**config.mk**
```make
export PLATFORM = asap7
export DESIGN_NAME = frame_transmit
export DESIGN_NICKNAME = d
export VERILOG_FILES = /design/src/rtl/frame_transmit.sv
export SDC_FILE = /design/constraint.sdc
export NUM_CORES = 1
export LEC_CHECK = 0
export BUFFER_PORTS_ARGS = -buffer_cell BUFx4_ASAP7_75t_R
export CORE_AREA = 1.2 1.2 16.9 15.6
export CORNER = BC
export DETAILED_ROUTE_END_ITERATION = 16
export DIE_AREA = 0 0 18.1 16.8
export GPL_ROUTABILITY_DRIVEN = 0
export HOLD_SLACK_MARGIN = 15.0
export MAX_ROUTING_LAYER = M5
export PLACE_DENSITY_LB_ADDON = 0.12
export SLEW_MARGIN = 20
export SYNTH_ARGS = -nofsm -noshare
export SYNTH_HDL_FRONTEND = slang
export SYNTH_SLANG_ARGS = --single-unit
export TNS_END_PERCENT = 30
```
**constraint.sdc**
```tcl
# times in ps, capacitances in fF
create_clock -name clk -period 900 [get_ports clk]
set_input_delay 90 -clock clk [delete_from_list [all_inputs] [get_ports clk]]
set_output_delay 90 -clock clk [all_outputs]
set_load 1 [all_outputs]
```
**src/rtl/frame_transmit.sv**
```systemverilog
// frame_transmit: serial frame transmitter for the single-wire frame link.
//
// On an accepted start request the block latches the bit period, frame size
// and payload, then sends on TX: a start bit (1), the 4-bit frame size
// (MSB first), framesize+1 data bytes (byte 0 first, each MSB first), the
// 8-bit CRC of the size and data bits (MSB first) and a stop bit (0).
// Every bit lasts baudrate+1 clock cycles.
//
// Build option: define FRAME_TX_CRC_EN to include the CRC field. Without it
// the CRC state is removed, DATA is followed directly by STOP and crcout
// reads 0x00.
//
// Ports:
//   clk        in   1    system clock, rising edge
//   reset      in   1    asynchronous active-high reset
//   start      in   1    frame request, sampled only while idle
//   baudrate   in   8    bit period minus one
//   framesize  in   4    number of data bytes minus one
//   framedata  in   128  payload, byte k = framedata[127-8k -: 8]
//   TX         out  1    serial line, idle level 0
//   busy       out  1    frame in progress
//   done       out  1    one-cycle pulse after the stop bit completes
//   crcout     out  8    running CRC, final CRC after the frame
module frame_transmit (
  input  logic         clk,
  input  logic         reset,
  input  logic         start,
  input  logic [7:0]   baudrate,
  input  logic [3:0]   framesize,
  input  logic [127:0] framedata,
  output logic         TX,
  output logic         busy,
  output logic         done,
  output logic [7:0]   crcout
);

  typedef enum logic [2:0] {
    S_IDLE, S_START, S_SIZE, S_DATA, S_CRC, S_STOP
  } state_t;

  state_t         state_q, state_d;
  logic [7:0]     baud_q, baud_d;
  logic [7:0]     bit_cnt_q, bit_cnt_d;
  logic [2:0]     idx_q, idx_d;
  logic [3:0]     byte_q, byte_d;
  logic [3:0]     size_q, size_d;
  logic [127:0]   data_q, data_d;
  logic           tx_q, tx_d;
  logic           busy_q, busy_d;
  logic           done_q, done_d;
  logic           term;
  logic           cur_bit;
`ifdef FRAME_TX_CRC_EN
  logic [7:0]     crc_q, crc_d;
  logic [7:0]     snap_q, snap_d;
  logic [7:0]     crc_step;
`endif

  assign term = (bit_cnt_q == baud_q);

  // Value of the bit the FSM is currently presenting. TX is a registered
  // copy of this, so the line lags the state by exactly one cycle.
  always_comb begin
    cur_bit = 1'b0;
    case (state_q)
      S_START: cur_bit = 1'b1;
      S_SIZE:  cur_bit = size_q[idx_q[1:0]];
      S_DATA:  cur_bit = data_q[127];
`ifdef FRAME_TX_CRC_EN
      S_CRC:   cur_bit = snap_q[idx_q];
`endif
      default: cur_bit = 1'b0;
    endcase
  end

`ifdef FRAME_TX_CRC_EN
  // One step of the 0x07 CRC over the bit currently on the line.
  assign crc_step = {crc_q[6:0], 1'b0} ^ ((crc_q[7] ^ cur_bit) ? 8'h07 : 8'h00);
`endif

  always_comb begin
    state_d   = state_q;
    baud_d    = baud_q;
    idx_d     = idx_q;
    byte_d    = byte_q;
    size_d    = size_q;
    data_d    = data_q;
    bit_cnt_d = (state_q == S_IDLE || term) ? 8'd0 : bit_cnt_q + 8'd1;
    tx_d      = cur_bit;
    busy_d    = (state_q != S_IDLE);
    // busy_q high while the state is already back in IDLE can only mean
    // the previous cycle was the last stop-bit cycle.
    done_d    = busy_q && (state_q == S_IDLE);
`ifdef FRAME_TX_CRC_EN
    crc_d     = crc_q;
    snap_d    = snap_q;
`endif

    case (state_q)
      S_IDLE: begin
        // Holding off while busy_q is still set keeps a held start from
        // being taken before the done pulse has been issued.
        if (start && !busy_q) begin
          state_d   = S_START;
          baud_d    = baudrate;
          size_d    = framesize;
          data_d    = framedata;
          bit_cnt_d = 8'd0;
          idx_d     = 3'd0;
          byte_d    = 4'd0;
`ifdef FRAME_TX_CRC_EN
          crc_d     = 8'h00;
`endif
        end
      end
      S_START: begin
        if (term) begin
          state_d = S_SIZE;
          idx_d   = 3'd3;
        end
      end
      S_SIZE: begin
        if (term) begin
`ifdef FRAME_TX_CRC_EN
          crc_d = crc_step;
`endif
          if (idx_q == 3'd0) begin
            state_d = S_DATA;
            idx_d   = 3'd7;
            byte_d  = 4'd0;
          end else begin
            idx_d = idx_q - 3'd1;
          end
        end
      end
      S_DATA: begin
        if (term) begin
`ifdef FRAME_TX_CRC_EN
          crc_d = crc_step;
`endif
          // Payload is consumed from the top; the next bit is always [127].
          data_d = {data_q[126:0], 1'b0};
          if (idx_q == 3'd0) begin
            idx_d = 3'd7;
            if (byte_q == size_q) begin
`ifdef FRAME_TX_CRC_EN
              state_d = S_CRC;
              snap_d  = crc_step;
`else
              state_d = S_STOP;
`endif
            end else begin
              byte_d = byte_q + 4'd1;
            end
          end else begin
            idx_d = idx_q - 3'd1;
          end
        end
      end
`ifdef FRAME_TX_CRC_EN
      S_CRC: begin
        if (term) begin
          if (idx_q == 3'd0) state_d = S_STOP;
          else               idx_d   = idx_q - 3'd1;
        end
      end
`endif
      S_STOP: begin
        if (term) state_d = S_IDLE;
      end
      default: state_d = S_IDLE;
    endcase
  end

  always_ff @(posedge clk or posedge reset) begin
    if (reset) begin
      state_q   <= S_IDLE;
      baud_q    <= 8'd0;
      bit_cnt_q <= 8'd0;
      idx_q     <= 3'd0;
      byte_q    <= 4'd0;
      size_q    <= 4'd0;
      data_q    <= 128'd0;
      tx_q      <= 1'b0;
      busy_q    <= 1'b0;
      done_q    <= 1'b0;
`ifdef FRAME_TX_CRC_EN
      crc_q     <= 8'h00;
      snap_q    <= 8'h00;
`endif
    end else begin
      state_q   <= state_d;
      baud_q    <= baud_d;
      bit_cnt_q <= bit_cnt_d;
      idx_q     <= idx_d;
      byte_q    <= byte_d;
      size_q    <= size_d;
      data_q    <= data_d;
      tx_q      <= tx_d;
      busy_q    <= busy_d;
      done_q    <= done_d;
`ifdef FRAME_TX_CRC_EN
      crc_q     <= crc_d;
      snap_q    <= snap_d;
`endif
    end
  end

  assign TX   = tx_q;
  assign busy = busy_q;
  assign done = done_q;
`ifdef FRAME_TX_CRC_EN
  assign crcout = crc_q;
`else
  assign crcout = 8'h00;
`endif

endmodule

```
==> results.cfg <==
[clock_network]
ctsResizeCount = 0
cts_tree = built
ctsHoldBuffers = 0
cts_buffers = 17
htreeDepth = 4
clk_pin_slew_ps = 14
clk_latency_ps = 63
clk_path_buf_depth = 2
clockRootBuffer = BUFx4
cts.sinks = 161
post-cts-setup-buffer-count = 0

[timing]
tightest_slew_ps = 258
period_minus_slack_ps = 543
slew_violations = 0
skew_ps = 4.68
setup_viol = 0
relSlewSlack = 0.193
period_share = 0.603
hold_viol_final = 0
rsz0062_at_grt = false
max_freq_mhz = 1840
setup_tns_ps = 0

[setup_path]
crit_arrival_ps = 589
r2r_slack_ps = 357
r2r-start = state_q[1]$_DFFE_PP0P_
critPathLaunch = state_q[1]$_DFFE_PP0P_
start_kind = flip-flop
crit_type = flip-flop to flip-flop
worstPathRequired_ps = 946
crit_path_end_kind = flip-flop
path_max_fanout = 79

[yosys]
yosys_register_bits = 161
ys_warn_count = 1
synth.distinct_cells = 38
synth_area_um2 = 133
synthFlopType = DFFASRHQNx1
ys_seq_area_frac = 0.457
syn_inst = 905
syn_avg_cell_area_um2 = 0.147
synthArstFlopShare = 1.00

[floorplan]
start_util = 0.609
die_x_um = 18.1
rows = 52
core_um2 = 219
fp.dieH_um = 16.8
die-area_um2 = 304
top_level_ports = 154

[global_route]
track_usage = 0.133
grt_pass1_wl_mm = 4.15
grt_max_degree = 123
grt-ovfl-total = 0
grt_pass1_vias = 8396

[drt]
num_vias = 9213
wirelength_mm = 2.53
wire_per_inst_um = 1.98
final_antenna_net_count = 0
drtIter0Drc = 320
viasPerCell = 7.23
firstDrtPassIters = 4
drcViolationCount = 0

[hold_path]
hold_start = idx_q[2]$_DFFE_PP0P_
hold_path.class = flip-flop to flip-flop

[cells_and_area]
areaGrowthSynthToFinish_pct = 18.1
n_antenna_cell = 0
multi_input_area_um2 = 64.2
final_cell_mix = DFFASRHQNx1 (161), TIEHIx1 (161), NAND2x1 (153), BUFx4 (146), OA21x2 (142)
fin_nets = 1301
seqCellArea_um2 = 61.0
fillCellCount = 1187
final_area_um2 = 158
layout-drive-gt1-share = 0.312

[outcome]
status = finished, final reports clean

[placement]
place_area_um2 = 153
hpwl_mm = 1.69
place.port_buffers = 145

[flow_run]
maxCapViolCount = 0

[power]
powerDensity_nw_per_um2 = 3380
leakagePower_nw = 101
ir_drop_mv = 1.59
## routing by layer
layer	part of all wire	vias to the layer above	wire length, um	GRT usage
M1	-	3446	-	-
M5	0.034	0	86	0.0257
M4	0.10	103	256	0.0300
M6	0	0	0	-
M7	0	-	0	-
M2	0.39	5052	978	0.263
M3	0.48	612	1210	0.186
## cells in the mapped netlist (7+ instances only)
cell         instances  area share
NAND2x1            153        0.10
BUFx2               58       0.032
AND3x1              14      0.0092
OR3x1              137       0.090
DFFASRHQNx1        161        0.46
INVx1               14      0.0046
BUFx3               22       0.014
OAI21x1            132        0.12
OA21x2             142        0.11
XNOR2x2             11       0.013
AO21x1               7      0.0046
AND2x2               7      0.0046
## critical path, cell delays in order, from the launching register on
cell and delay, ps:
DFFASRHQNx1 72, INVx1 35, AND3x1 34, AND3x2 76
NOR2x2 130, BUFx6f 64, OAI21x1 30
## cell type report
class	count	share of cell area
multi-input combinational	640	0.407
sequential	161	0.387
timing repair buffer	153	0.102
tie	169	0.0469
clock buffer	22	0.0266
tap	104	0.0192
clock inverter	10	0.00573
inverter	16	0.00490
## registers in the layout (all words and copies together) (netlist names), 3 cells and up
register and count:
data_q 128, baud_q 8, bit_cnt_q 8, byte_q 4, size_q 4, idx_q 3
state_q 3
## worst paths after layout
kind,end,cells after the start
min in group asynchronous,data_q[34]$_DFFE_PP0P_,2
min reg2reg,idx_q[2]$_DFFE_PP0P_,1
max reg2reg,data_q[90]$_DFFE_PP0P_,6
max,data_q[90]$_DFFE_PP0P_,6
min,idx_q[2]$_DFFE_PP0P_,1
max in group asynchronous,data_q[124]$_DFFE_PP0P_,5
## metrics by stage
step / worst slack [ps] / util / instances / hold slack (ps) / power, mW
after detailed placement: 397 / 0.696 / 1243 / 43.2 / 0.292
after floorplan: 508 / - / 1072 / 39.5 / 0.270
after CTS: 396 / 0.719 / 1275 / 43.4 / 0.534
final: 357 / 0.719 / 1275 / 44.0 / 0.532
after global routing: 344 / 0.719 / 1275 / 40.3 / 0.545
after global placement: 403 / 0.693 / 1241 / 41.8 / 0.292
## where the power goes
part	total, mW	leakage, nW	internal [mW]	switching (mW)
clock network	0.245	4.62	0.136	0.109
registers	0.225	20.6	0.225	0
logic	0.0626	75.9	0.0357	0.0268
## kinds of logic (layout without fill, tap and decap cells)
logic type / count (synthesis) / count (layout) / synth area share
compound gates: 299 / 299 / 0.247
xor+xnor: 14 / 14 / 0.0169
buf+inv: 102 / 201 / 0.0615
flops: 161 / 161 / 0.457
other cells: 2 / 169 / 0.000656
simple gates: 327 / 327 / 0.216
No activity file was read; power rests on OpenSTA's default activity.
